==> config.mk <==
export PLATFORM = asap7
export DESIGN_NAME = mlp_load_sequencer
export DESIGN_NICKNAME = d
export VERILOG_FILES = /design/src/rtl/mlp_load_sequencer.sv
export SDC_FILE = /design/constraint.sdc
export NUM_CORES = 1
export LEC_CHECK = 0
export ABC_AREA = 1
export ABC_CLOCK_PERIOD_IN_PS = 170
export BUFFER_PORTS_ARGS = -buffer_cell BUFx2_ASAP7_75t_R
export CAP_MARGIN = 10
export CORE_MARGIN = 1.2
export CORE_UTILIZATION = 30
export CORNER = BC
export DETAILED_ROUTE_END_ITERATION = 16
export MAX_ROUTING_LAYER = M5
export PLACE_DENSITY = 0.6
export SYNTH_ARGS = -nofsm -noshare
export SYNTH_HDL_FRONTEND = slang
export SYNTH_SLANG_ARGS = --single-unit
==> constraint.sdc <==
# times in ps, capacitances in fF
create_clock -name clk -period 170 [get_ports clk]
set_input_delay 34 -clock clk [delete_from_list [all_inputs] [get_ports clk]]
set_output_delay 34 -clock clk [all_outputs]
set_load 1 [all_outputs]
==> src/rtl/mlp_load_sequencer.sv <==
// mlp_load_sequencer
// Front-end controller for the MLP accelerator. Takes the packed DRAM word
// stream (ifmap, weights, bias for each of two steps), steers every accepted
// word to the matching global buffer with a registered strobe/address/data,
// kicks the PE array after each step's bias segment and reports job done.
// Optional build macro: SEQ_TIMEOUT_EN adds a RUN-state watchdog that sets
// the sticky err flag and abandons the job after TIMEOUT_CYCLES.
module mlp_load_sequencer #(
    parameter int DATA_W         = 32,
    parameter int IF_WORDS       = 16,
    parameter int W_WORDS        = 1024,
    parameter int B_WORDS        = 64,
    parameter int TIMEOUT_CYCLES = 4096
) (
    input  logic                         clk,
    input  logic                         rst,
    input  logic                         mode,
    input  logic                         start,
    input  logic                         abort,
    input  logic                         in_valid,
    output logic                         in_ready,
    input  logic [DATA_W-1:0]            data_in,
    output logic                         ifmap_we,
    output logic                         weight_we,
    output logic                         bias_we,
    output logic [$clog2(IF_WORDS)-1:0]  ifmap_addr,
    output logic [$clog2(W_WORDS)-1:0]   weight_addr,
    output logic [$clog2(B_WORDS)-1:0]   bias_addr,
    output logic [DATA_W-1:0]            wdata,
    output logic                         mode_q,
    output logic                         step,
    output logic                         compute_start,
    input  logic                         compute_done,
    output logic                         busy,
    output logic                         done,
    output logic                         err
);

    localparam int IF_AW = $clog2(IF_WORDS);
    localparam int W_AW  = $clog2(W_WORDS);
    localparam int B_AW  = $clog2(B_WORDS);
    localparam int MX_AW = (IF_AW > B_AW) ? IF_AW : B_AW;
    localparam int CNT_W = (W_AW > MX_AW) ? W_AW : MX_AW;

    localparam logic [CNT_W-1:0] IF_LAST = CNT_W'(IF_WORDS - 1);
    localparam logic [CNT_W-1:0] W_LAST  = CNT_W'(W_WORDS - 1);
    localparam logic [CNT_W-1:0] B_LAST  = CNT_W'(B_WORDS - 1);

    typedef enum logic [2:0] {
        ST_IDLE  = 3'd0,
        ST_LD_IF = 3'd1,
        ST_LD_W  = 3'd2,
        ST_LD_B  = 3'd3,
        ST_KICK  = 3'd4,
        ST_RUN   = 3'd5
    } state_t;

    state_t              state_r, next_state_s;
    logic [CNT_W-1:0]    seg_cnt_r, seg_cnt_s;
    logic                step_r, step_s;
    logic                in_ready_r, busy_r, done_r, compute_start_r, mode_q_r;
    logic                ifmap_we_r, weight_we_r, bias_we_r;
    logic [IF_AW-1:0]    ifmap_addr_r;
    logic [W_AW-1:0]     weight_addr_r;
    logic [B_AW-1:0]     bias_addr_r;
    logic [DATA_W-1:0]   wdata_r;
    logic                word_s, accept_s, if_wr_s, w_wr_s, b_wr_s;
    logic                kick_s, done_s, job_start_s;

    // in_ready is a register driven from the state only, so this is the handshake
    assign word_s = in_valid && in_ready_r;

`ifdef SEQ_TIMEOUT_EN
    localparam int TO_W = (TIMEOUT_CYCLES > 1) ? $clog2(TIMEOUT_CYCLES) : 1;
    localparam logic [TO_W-1:0] TO_LAST = TO_W'(TIMEOUT_CYCLES - 1);
    logic [TO_W-1:0]     run_cnt_r;
    logic                timeout_s;
    logic                err_r;
`endif

    // Next-state, segment counter and write-strobe decode; abort overrides all
    always_comb begin
        next_state_s = state_r;
        seg_cnt_s    = seg_cnt_r;
        step_s       = step_r;
        accept_s     = 1'b0;
        if_wr_s      = 1'b0;
        w_wr_s       = 1'b0;
        b_wr_s       = 1'b0;
        kick_s       = 1'b0;
        done_s       = 1'b0;
        job_start_s  = 1'b0;
`ifdef SEQ_TIMEOUT_EN
        timeout_s    = 1'b0;
`endif
        if (abort) begin
            next_state_s = ST_IDLE;
            seg_cnt_s    = '0;
            step_s       = 1'b0;
        end else begin
            case (state_r)
                ST_IDLE: begin
                    // the cycle carrying done is not a legal start cycle
                    if (start && !done_r) begin
                        job_start_s  = 1'b1;
                        step_s       = 1'b0;
                        seg_cnt_s    = '0;
                        next_state_s = ST_LD_IF;
                    end else begin
                        next_state_s = ST_IDLE;
                    end
                end
                ST_LD_IF: begin
                    if (word_s) begin
                        accept_s = 1'b1;
                        if_wr_s  = 1'b1;
                        if (seg_cnt_r == IF_LAST) begin
                            seg_cnt_s    = '0;
                            next_state_s = ST_LD_W;
                        end else begin
                            seg_cnt_s = seg_cnt_r + 1'b1;
                        end
                    end else begin
                        seg_cnt_s = seg_cnt_r;
                    end
                end
                ST_LD_W: begin
                    if (word_s) begin
                        accept_s = 1'b1;
                        w_wr_s   = 1'b1;
                        if (seg_cnt_r == W_LAST) begin
                            seg_cnt_s    = '0;
                            next_state_s = ST_LD_B;
                        end else begin
                            seg_cnt_s = seg_cnt_r + 1'b1;
                        end
                    end else begin
                        seg_cnt_s = seg_cnt_r;
                    end
                end
                ST_LD_B: begin
                    if (word_s) begin
                        accept_s = 1'b1;
                        b_wr_s   = 1'b1;
                        if (seg_cnt_r == B_LAST) begin
                            seg_cnt_s    = '0;
                            kick_s       = 1'b1;
                            next_state_s = ST_KICK;
                        end else begin
                            seg_cnt_s = seg_cnt_r + 1'b1;
                        end
                    end else begin
                        seg_cnt_s = seg_cnt_r;
                    end
                end
                ST_KICK: begin
                    next_state_s = ST_RUN;
                end
                ST_RUN: begin
                    if (compute_done) begin
                        if (!step_r) begin
                            step_s       = 1'b1;
                            next_state_s = ST_LD_IF;
                        end else begin
                            done_s       = 1'b1;
                            step_s       = 1'b0;
                            next_state_s = ST_IDLE;
                        end
                    end
`ifdef SEQ_TIMEOUT_EN
                    else if (run_cnt_r == TO_LAST) begin
                        timeout_s    = 1'b1;
                        step_s       = 1'b0;
                        next_state_s = ST_IDLE;
                    end
`endif
                    else begin
                        next_state_s = ST_RUN;
                    end
                end
                default: begin
                    next_state_s = ST_IDLE;
                    seg_cnt_s    = '0;
                    step_s       = 1'b0;
                end
            endcase
        end
    end

    // State, counters and all externally visible control outputs
    always_ff @(posedge clk or negedge rst) begin
        if (!rst) begin
            state_r         <= ST_IDLE;
            seg_cnt_r       <= '0;
            step_r          <= 1'b0;
            in_ready_r      <= 1'b0;
            busy_r          <= 1'b0;
            done_r          <= 1'b0;
            compute_start_r <= 1'b0;
            mode_q_r        <= 1'b0;
            ifmap_we_r      <= 1'b0;
            weight_we_r     <= 1'b0;
            bias_we_r       <= 1'b0;
        end else begin
            state_r         <= next_state_s;
            seg_cnt_r       <= seg_cnt_s;
            step_r          <= step_s;
            in_ready_r      <= (next_state_s == ST_LD_IF) || (next_state_s == ST_LD_W) ||
                               (next_state_s == ST_LD_B);
            busy_r          <= (next_state_s != ST_IDLE);
            done_r          <= done_s;
            compute_start_r <= kick_s;
            ifmap_we_r      <= if_wr_s;
            weight_we_r     <= w_wr_s;
            bias_we_r       <= b_wr_s;
            if (job_start_s) begin
                mode_q_r <= mode;
            end
        end
    end

    // Write address/data capture; the address is the segment counter at acceptance
    always_ff @(posedge clk or negedge rst) begin
        if (!rst) begin
            ifmap_addr_r  <= '0;
            weight_addr_r <= '0;
            bias_addr_r   <= '0;
            wdata_r       <= '0;
        end else begin
            if (accept_s) begin
                wdata_r <= data_in;
            end
            if (if_wr_s) begin
                ifmap_addr_r <= seg_cnt_r[IF_AW-1:0];
            end
            if (w_wr_s) begin
                weight_addr_r <= seg_cnt_r[W_AW-1:0];
            end
            if (b_wr_s) begin
                bias_addr_r <= seg_cnt_r[B_AW-1:0];
            end
        end
    end

`ifdef SEQ_TIMEOUT_EN
    // RUN-cycle watchdog counter (held at zero outside RUN) and sticky error flag
    always_ff @(posedge clk or negedge rst) begin
        if (!rst) begin
            run_cnt_r <= '0;
            err_r     <= 1'b0;
        end else begin
            if (state_r == ST_RUN) begin
                run_cnt_r <= run_cnt_r + 1'b1;
            end else begin
                run_cnt_r <= '0;
            end
            if (job_start_s) begin
                err_r <= 1'b0;
            end else if (timeout_s) begin
                err_r <= 1'b1;
            end
        end
    end

    assign err = err_r;
`else
    assign err = 1'b0;
`endif

    assign in_ready      = in_ready_r;
    assign busy          = busy_r;
    assign done          = done_r;
    assign compute_start = compute_start_r;
    assign mode_q        = mode_q_r;
    assign step          = step_r;
    assign ifmap_we      = ifmap_we_r;
    assign weight_we     = weight_we_r;
    assign bias_we       = bias_we_r;
    assign ifmap_addr    = ifmap_addr_r;
    assign weight_addr   = weight_addr_r;
    assign bias_addr     = bias_addr_r;
    assign wdata         = wdata_r;

endmodule

==> results.toml, run 1 <==
[worst_hold_path]
hold_depth = 2
worstHoldStart = "compute_done"
hold_path_class = "in -> reg"
min_to = "done$_DFF_PN0_"

[clocking]
clk_path_buf_depth = 2
numCtsBuffers = 9
clockRootBuffer = "BUFx4"
cts_max_level = 3
cts_tree = "built"
clock-sinks = 74
path_clk_slew_ps = 18
clk_latency_ps = 48

[cells_and_area]
fill_cells = 849
final_nets = 688
layout-drive-gt1-share_pct = 40.4
design_area_um2 = 78.7
syn_to_final_growth_pct = 50.5
num_antenna_cells = 0

[die]
die_x_um = 15.6
floorplan.initialDensity_pct = 30.7
core-area_um2 = 170
die_h_um = 15.6
core.rowCount = 48
io_pins = 101
dieArea_um2 = 243

[sta]
finalCriticalPeriod_ps = 190
finClkSkew_ps = 3.40
hold_violations = 0
setup_ws_ps = -19.7
fmaxAchievable_mhz = 5270
rsz0062_at_grt = "yes"
finalCritPeriodShare_pct = 112
slew_headroom_pct = 77.2
hold_ws_ps = 4.69
maxSlewViolCount = 0
max_slew.worst_pin.slew_ps = 72.9
setup_viol = 50

[drt]
vias_per_cell = 5.47
m2_length_um = 509
first_iter_violations = 92
first_pass_iters = 3
wl_per_cell_um = 1.71
ant_nets = 0
vias = 4103
route.m3.wl_um = 615
routed-wl-m4_um = 107
routed_wl_um = 1280
drc = 0

[global_routing]
grt_max_degree = 22
grt_pass1_wl_um = 1930
gr-usage-all-layers_pct = 8.00
grt_pass1_vias = 3834
grt-ovfl-total = 0

[synth]
synth_top_area_share_pct = 53.7
synth.top_cells.by_count = "81 x INVx1, 80 x NOR2x1, 74 x DFFASRHQNx1"
yosys-top-cells-area = "DFFASRHQNx1 54%, NOR2x1 13%, AO21x1 9.0%"
avgSynthCellArea_um2 = 0.139
yosysWarningCount = 1
postSynthCellCount = 375
synth_ff_type = "DFFASRHQNx1"
synth.distinct_cells = 26
yosysTopAreaCell = "DFFASRHQNx1"
ys_ff_latch = 74
async_flop_share_pct = 100
synth_most_common_cell = "INVx1"
syn_area_um2 = 52.3
yosysSeqAreaShare_pct = 53.7

[pwr]
p_seq_share_pct = 43.8
p_comb_share_pct = 31.2
ir_drop_uv = 5630
p_int_mw = 1.29
switchingPower_mw = 0.598
powerDensity_mw_per_mm2 = 24000
pwr-share-clk_pct = 25.0
p_leak_nw = 45.1
netSwitchingFraction_pct = 31.7

[outcome]
outcome = "finished with violations"
failed_checks = "setup timing"

[worst_setup_path]
cp.arrival_ps = 224
cp_top_family = "simple AND/OR/NAND/NOR gates"
crit_fanout = 4
critPathCaptureType = "flip-flop"
critPathKind = "reg -> reg"
start_kind = "flip-flop"
critPathBufInv = 1
required_ps = 204
rr_worst_depth = 9
worst-r2r-setup-slack_ps = -20
path_cells = "NOR2x1 -> NAND2x2 -> NOR2x2 -> BUFx3 -> NAND2x1 -> NOR2x1 -> OAI21x1 -> OAI21x1 -> NAND3x1"
slowest_stage = "DFFASRHQNx1"
r2r-end = "busy$_DFF_PN0_"
slowest_delay_ps = 46
cp_num_cells = 9
crit-reg2reg-launch = "seg_cnt_r[1]$_DFFE_PN0P_"

[placed_design]
placed_cell_area_um2 = 69.2
dp_hpwl_um = 871
portBuffers = 99
gp_congestion = 0.627

[job]
maxCapViolations = 0
-- layer usage --
metal / global-route usage [%] / up-vias / part of all wire [%]
M1: - / 1597 / -
M5: 2.17 / 0 / 3.8
M4: 2.15 / 53 / 8.4
M2: 14.3 / 2243 / 40
M3: 11.6 / 210 / 48
M6: - / 0 / 0
M7: - / - / 0
-- cell families after synthesis --
| logic type | share of synthesized area [%] |
|---|---|
| AND/OR/NAND/NOR | 21.6 |
| buffers and inverters | 9.29 |
| AO/OA/AOI/OAI | 13.7 |
| flip-flops | 53.7 |
| XOR/XNOR | 1.53 |
| other | 0.167 |
-- cell type report --
cell class / count / area, um2 / area share (%)
Sequential cell: 74 / 28.1 / 35.6
Multi-Input combinational cell: 202 / 21.0 / 26.7
Clock inverter: 3 / 0.248 / 0.315
Clock buffer: 13 / 1.57 / 2.00
Inverter: 86 / 3.92 / 4.98
Tie cell: 75 / 3.28 / 4.17
Tap cell: 96 / 2.80 / 3.56
Timing Repair Buffer: 201 / 17.8 / 22.6
-- worst register-to-register path, delay by kind of cell (launching register included) --
kind            cells  stage delay (ps)
simple gates        6               89
flops               1               46
compound gates      2               26
buf+inv             1               16
-- how the worst max path moves through the flow --
stage,startpoint,endpoint,slack (ps)
finish,seg_cnt_r[1]$_DFFE_PN0P_,busy$_DFF_PN0_,-20
global route,state_r[1]$_DFF_PN0_,seg_cnt_r[9]$_DFFE_PN0P_,-27
CTS,state_r[1]$_DFF_PN0_,seg_cnt_r[4]$_DFFE_PN0P_,-17
detailed placement,state_r[1]$_DFF_PN0_,seg_cnt_r[4]$_DFFE_PN0P_,-19
global placement,state_r[1]$_DFF_PN0_,seg_cnt_r[4]$_DFFE_PN0P_,-14
floorplan,state_r[0]$_DFF_PN0_,seg_cnt_r[8]$_DFFE_PN0P_,-19
-- per-stage QoR --
step	utilization [%]	power (mW)	TNS, ps	setup WS [ps]	instances
floorplan	-	1.12	-254	-19.2	448
global placement	40.7	1.34	-188	-13.9	678
detailed placement	40.7	1.35	-322	-18.8	678
CTS	44.2	1.84	-347	-17.3	736
global route	46.3	1.96	-759	-27.3	750
finish	46.3	1.89	-453	-19.7	750
-- timing repair --
action                                  CTS  global route
pin swaps                                 6            36
hold buffers                             33             0
endpoints found under the hold margin    47             0
setup buffers                             3             7
gates resized for setup                  18            47
gates cloned                              6             7
endpoints found under the setup margin   58            72
-- sequential cells by signal, indices dropped and copies added, names as in the netlist, 3 cells and up --
| name | cells |
|---|---|
| wdata | 32 |
| weight_addr | 10 |
| state_r | 3 |
| seg_cnt_r | 10 |
| bias_addr | 6 |
| ifmap_addr | 4 |
-- power groups by stage --
| stage | Combinational (mW) | Clock, mW | Sequential [mW] |
|---|---|---|---|
| floorplan | 0.310 | 0 | 0.811 |
| global placement | 0.524 | 0 | 0.817 |
| detailed placement | 0.528 | 0 | 0.821 |
| CTS | 0.552 | 0.484 | 0.805 |
| global route | 0.620 | 0.504 | 0.833 |
| finish | 0.588 | 0.472 | 0.825 |
-- layout by cell type, fill, tap and decap left out, types with 4 or more instances in the layout --
cell type and instances:
BUFx2 133, INVx1 77, DFFASRHQNx1 74, TIEHIx1 74
NOR2x1 57, AO21x1 54, BUFx3 46, NOR2x2 24
NAND2x1 20, BUFx6f 15, AOI21x1 11, BUFx4 9
OAI21x1 8, INVx2 7, BUFx12f 7, XOR2x2 5
NAND2x2 4, INVx3 4, AND3x1 4
(Power assumes the default switching activity.)
==> inputs of run 2 (changes only) <==
--- a/config.mk
+++ b/config.mk
@@ -5,7 +5,6 @@
 export SDC_FILE = /design/constraint.sdc
 export NUM_CORES = 1
 export LEC_CHECK = 0
-export ABC_AREA = 1
 export ABC_CLOCK_PERIOD_IN_PS = 170
 export BUFFER_PORTS_ARGS = -buffer_cell BUFx2_ASAP7_75t_R
 export CAP_MARGIN = 10
==> run 2 against run 1 <==
The flow still finishes with violations (setup timing). Synthesized cell count shrank 4.3%. Clock power shrank 2%. Die area shrank 2.0%. Setup slack lost 13 ps. Largest cell class unchanged.
==> results.toml, run 2 <==
[cells_and_area]
regArea_um2 = 28.1
final_nets = 662
fill_cells = 827
layout-drive-gt1-share_pct = 47.8
syn_to_final_growth_pct = 51.3
largest_reg_flops = 32
layout_commonest_cell = "BUFx2"
multiInputGateArea_um2 = 19.6
most-common-layout-cells = "135 x BUFx2, 74 x DFFASRHQNx1, 74 x TIEHIx1"
num_antenna_cells = 0

[synth]
synth_ff_type = "DFFASRHQNx1"
async_flop_share_pct = 100
yosys-top-cells-area = "DFFASRHQNx1 55%, INVx1 6.3%, NOR2x1 6.2%"
avgSynthCellArea_um2 = 0.142
synth_top_area_share_pct = 55.0
yosysTopAreaCell = "DFFASRHQNx1"
ys_ff_latch = 74
yosysSeqAreaShare_pct = 55.0
syn_area_um2 = 51.0
yosysWarningCount = 1
postSynthCellCount = 359
synth.top_cells.by_count = "74 x DFFASRHQNx1, 74 x INVx1, 36 x NOR2x1"
synth.distinct_cells = 28

[placed_design]
dp_hpwl_um = 862
gp_congestion = 0.586
portBuffers = 99
place_ws_ps = -36.9

[clocking]
clockRootBuffer = "BUFx4"
cts_max_level = 3
clk_path_buf_depth = 2
numCtsBuffers = 9
path_clk_slew_ps = 17
clock-sinks = 74
clk_latency_ps = 46
cts_tree = "built"

[outcome]
failed_checks = "setup timing"
outcome = "finished with violations"

[pwr]
powerDensity_mw_per_mm2 = 23400
ir_drop_uv = 5650
p_leak_nw = 45.5

[sta]
finClkSkew_ps = 2.36
hold_violations = 0
finalCriticalPeriod_ps = 203
slew_headroom_pct = 77.3
rsz0062_at_grt = "yes"
setup_ws_ps = -32.8
finalCritPeriodShare_pct = 119
maxSlewViolCount = 0
setup_viol = 54
setup_tns_ps = -976
max_slew.worst_pin.slew_ps = 72.5
fmaxAchievable_mhz = 4930

[drt]
vias_per_cell = 5.62
first_pass_iters = 3
first_iter_violations = 97
routed_wl_um = 1220
drc = 0
vias = 4060
wl_per_cell_um = 1.69
ant_nets = 0

[worst_setup_path]
worst-r2r-setup-slack_ps = -33
r2r-end = "seg_cnt_r[3]$_DFFE_PN0P_"
crit_fanout = 5
required_ps = 214
rr_worst_depth = 6
start_kind = "flip-flop"
critPathKind = "reg -> reg"
crit-reg2reg-launch = "seg_cnt_r[0]$_DFFE_PN0P_"
critPathCaptureType = "flip-flop"
cp.arrival_ps = 247

[die]
floorplan.initialDensity_pct = 31.0
dieArea_um2 = 238
die_x_um = 15.4
die_h_um = 15.4
core-area_um2 = 164
core.rowCount = 47
io_pins = 101

[global_routing]
grt_pass1_wl_um = 1980
gr-usage-all-layers_pct = 8.27
grt-ovfl-total = 0
grt_pass1_vias = 3865
grt_max_degree = 29

[worst_hold_path]
hold_path_class = "in -> async"

[job]
maxCapViolations = 0
## run 2: critical path: stages (launching register included)
cell,delay [ps]
DFFASRHQNx1,45
OR4x2,39
OR3x2,27
OA211x2,24
OR2x2,18
AO21x2,20
OA211x2,26
## run 2: repair_timing
item	in CTS	in global routing
endpoints found under the hold margin	49	0
hold buffers	33	0
pin swaps	18	18
setup buffers	9	2
resized for setup	33	13
endpoints found under the setup margin	65	69
gates cloned	11	1
## run 2: final cells by class
cell class / count / share of cell area [%]
clock buffer: 15 / 2.23
clock inverter: 1 / 0.0944
tap: 94 / 3.55
inverter: 74 / 4.44
tie: 75 / 4.25
multi-input combinational: 190 / 25.4
timing repair inverter: 1 / 0.0755
sequential: 74 / 36.3
timing repair buffer: 198 / 23.6
## run 2: cell families after synthesis
kind of cell / share of synthesized area [%]
XOR/XNOR: 1.57
other: 0.171
AO/OA/AOI/OAI: 15.0
buffers and inverters: 9.74
AND/OR/NAND/NOR: 18.6
flip-flops: 55.0
## run 2: worst max-delay path by stage
stage,cells past startpoint,from,slack [ps],to
floorplan,6,seg_cnt_r[3]$_DFFE_PN0P_,-51,seg_cnt_r[3]$_DFFE_PN0P_
global placement,6,seg_cnt_r[0]$_DFFE_PN0P_,-34,seg_cnt_r[3]$_DFFE_PN0P_
detailed placement,6,seg_cnt_r[0]$_DFFE_PN0P_,-37,seg_cnt_r[3]$_DFFE_PN0P_
CTS,6,seg_cnt_r[1]$_DFFE_PN0P_,-32,seg_cnt_r[6]$_DFFE_PN0P_
global route,6,seg_cnt_r[0]$_DFFE_PN0P_,-37,seg_cnt_r[3]$_DFFE_PN0P_
finish,6,seg_cnt_r[0]$_DFFE_PN0P_,-33,seg_cnt_r[3]$_DFFE_PN0P_
## run 2: metrics by stage
step	total power [mW]	area, um2	hold WS [ps]	std cells	utilization (%)
final	1.81	77.2	5.48	722	47.0
after global placement	1.32	68.3	45.3	650	41.5
after floorplan	1.11	56.3	17.1	432	-
after CTS	1.82	76.5	5.60	719	46.5
after global routing	1.88	77.2	3.51	722	47.0
after detailed placement	1.32	68.3	45.1	650	41.5
## run 2: where the power goes
group	internal (mW)	total, mW	switching [mW]	leakage, nW
logic	0.337	0.576	0.239	36.0
registers	0.669	0.770	0.101	8.16
clock network	0.243	0.464	0.220	1.40
total	1.25	1.81	0.560	45.5
## run 2: metal layers
| metal | wire [um] | track usage, % | up-vias |
|---|---|---|---|
| M4 | 123 | 2.13 | 48 |
| M3 | 570 | 12.2 | 242 |
| M2 | 488 | 14.7 | 2208 |
| M1 | - | - | 1562 |
| M6 | 0 | - | 0 |
| M5 | 36 | 2.06 | 0 |
| M7 | 0 | - | - |
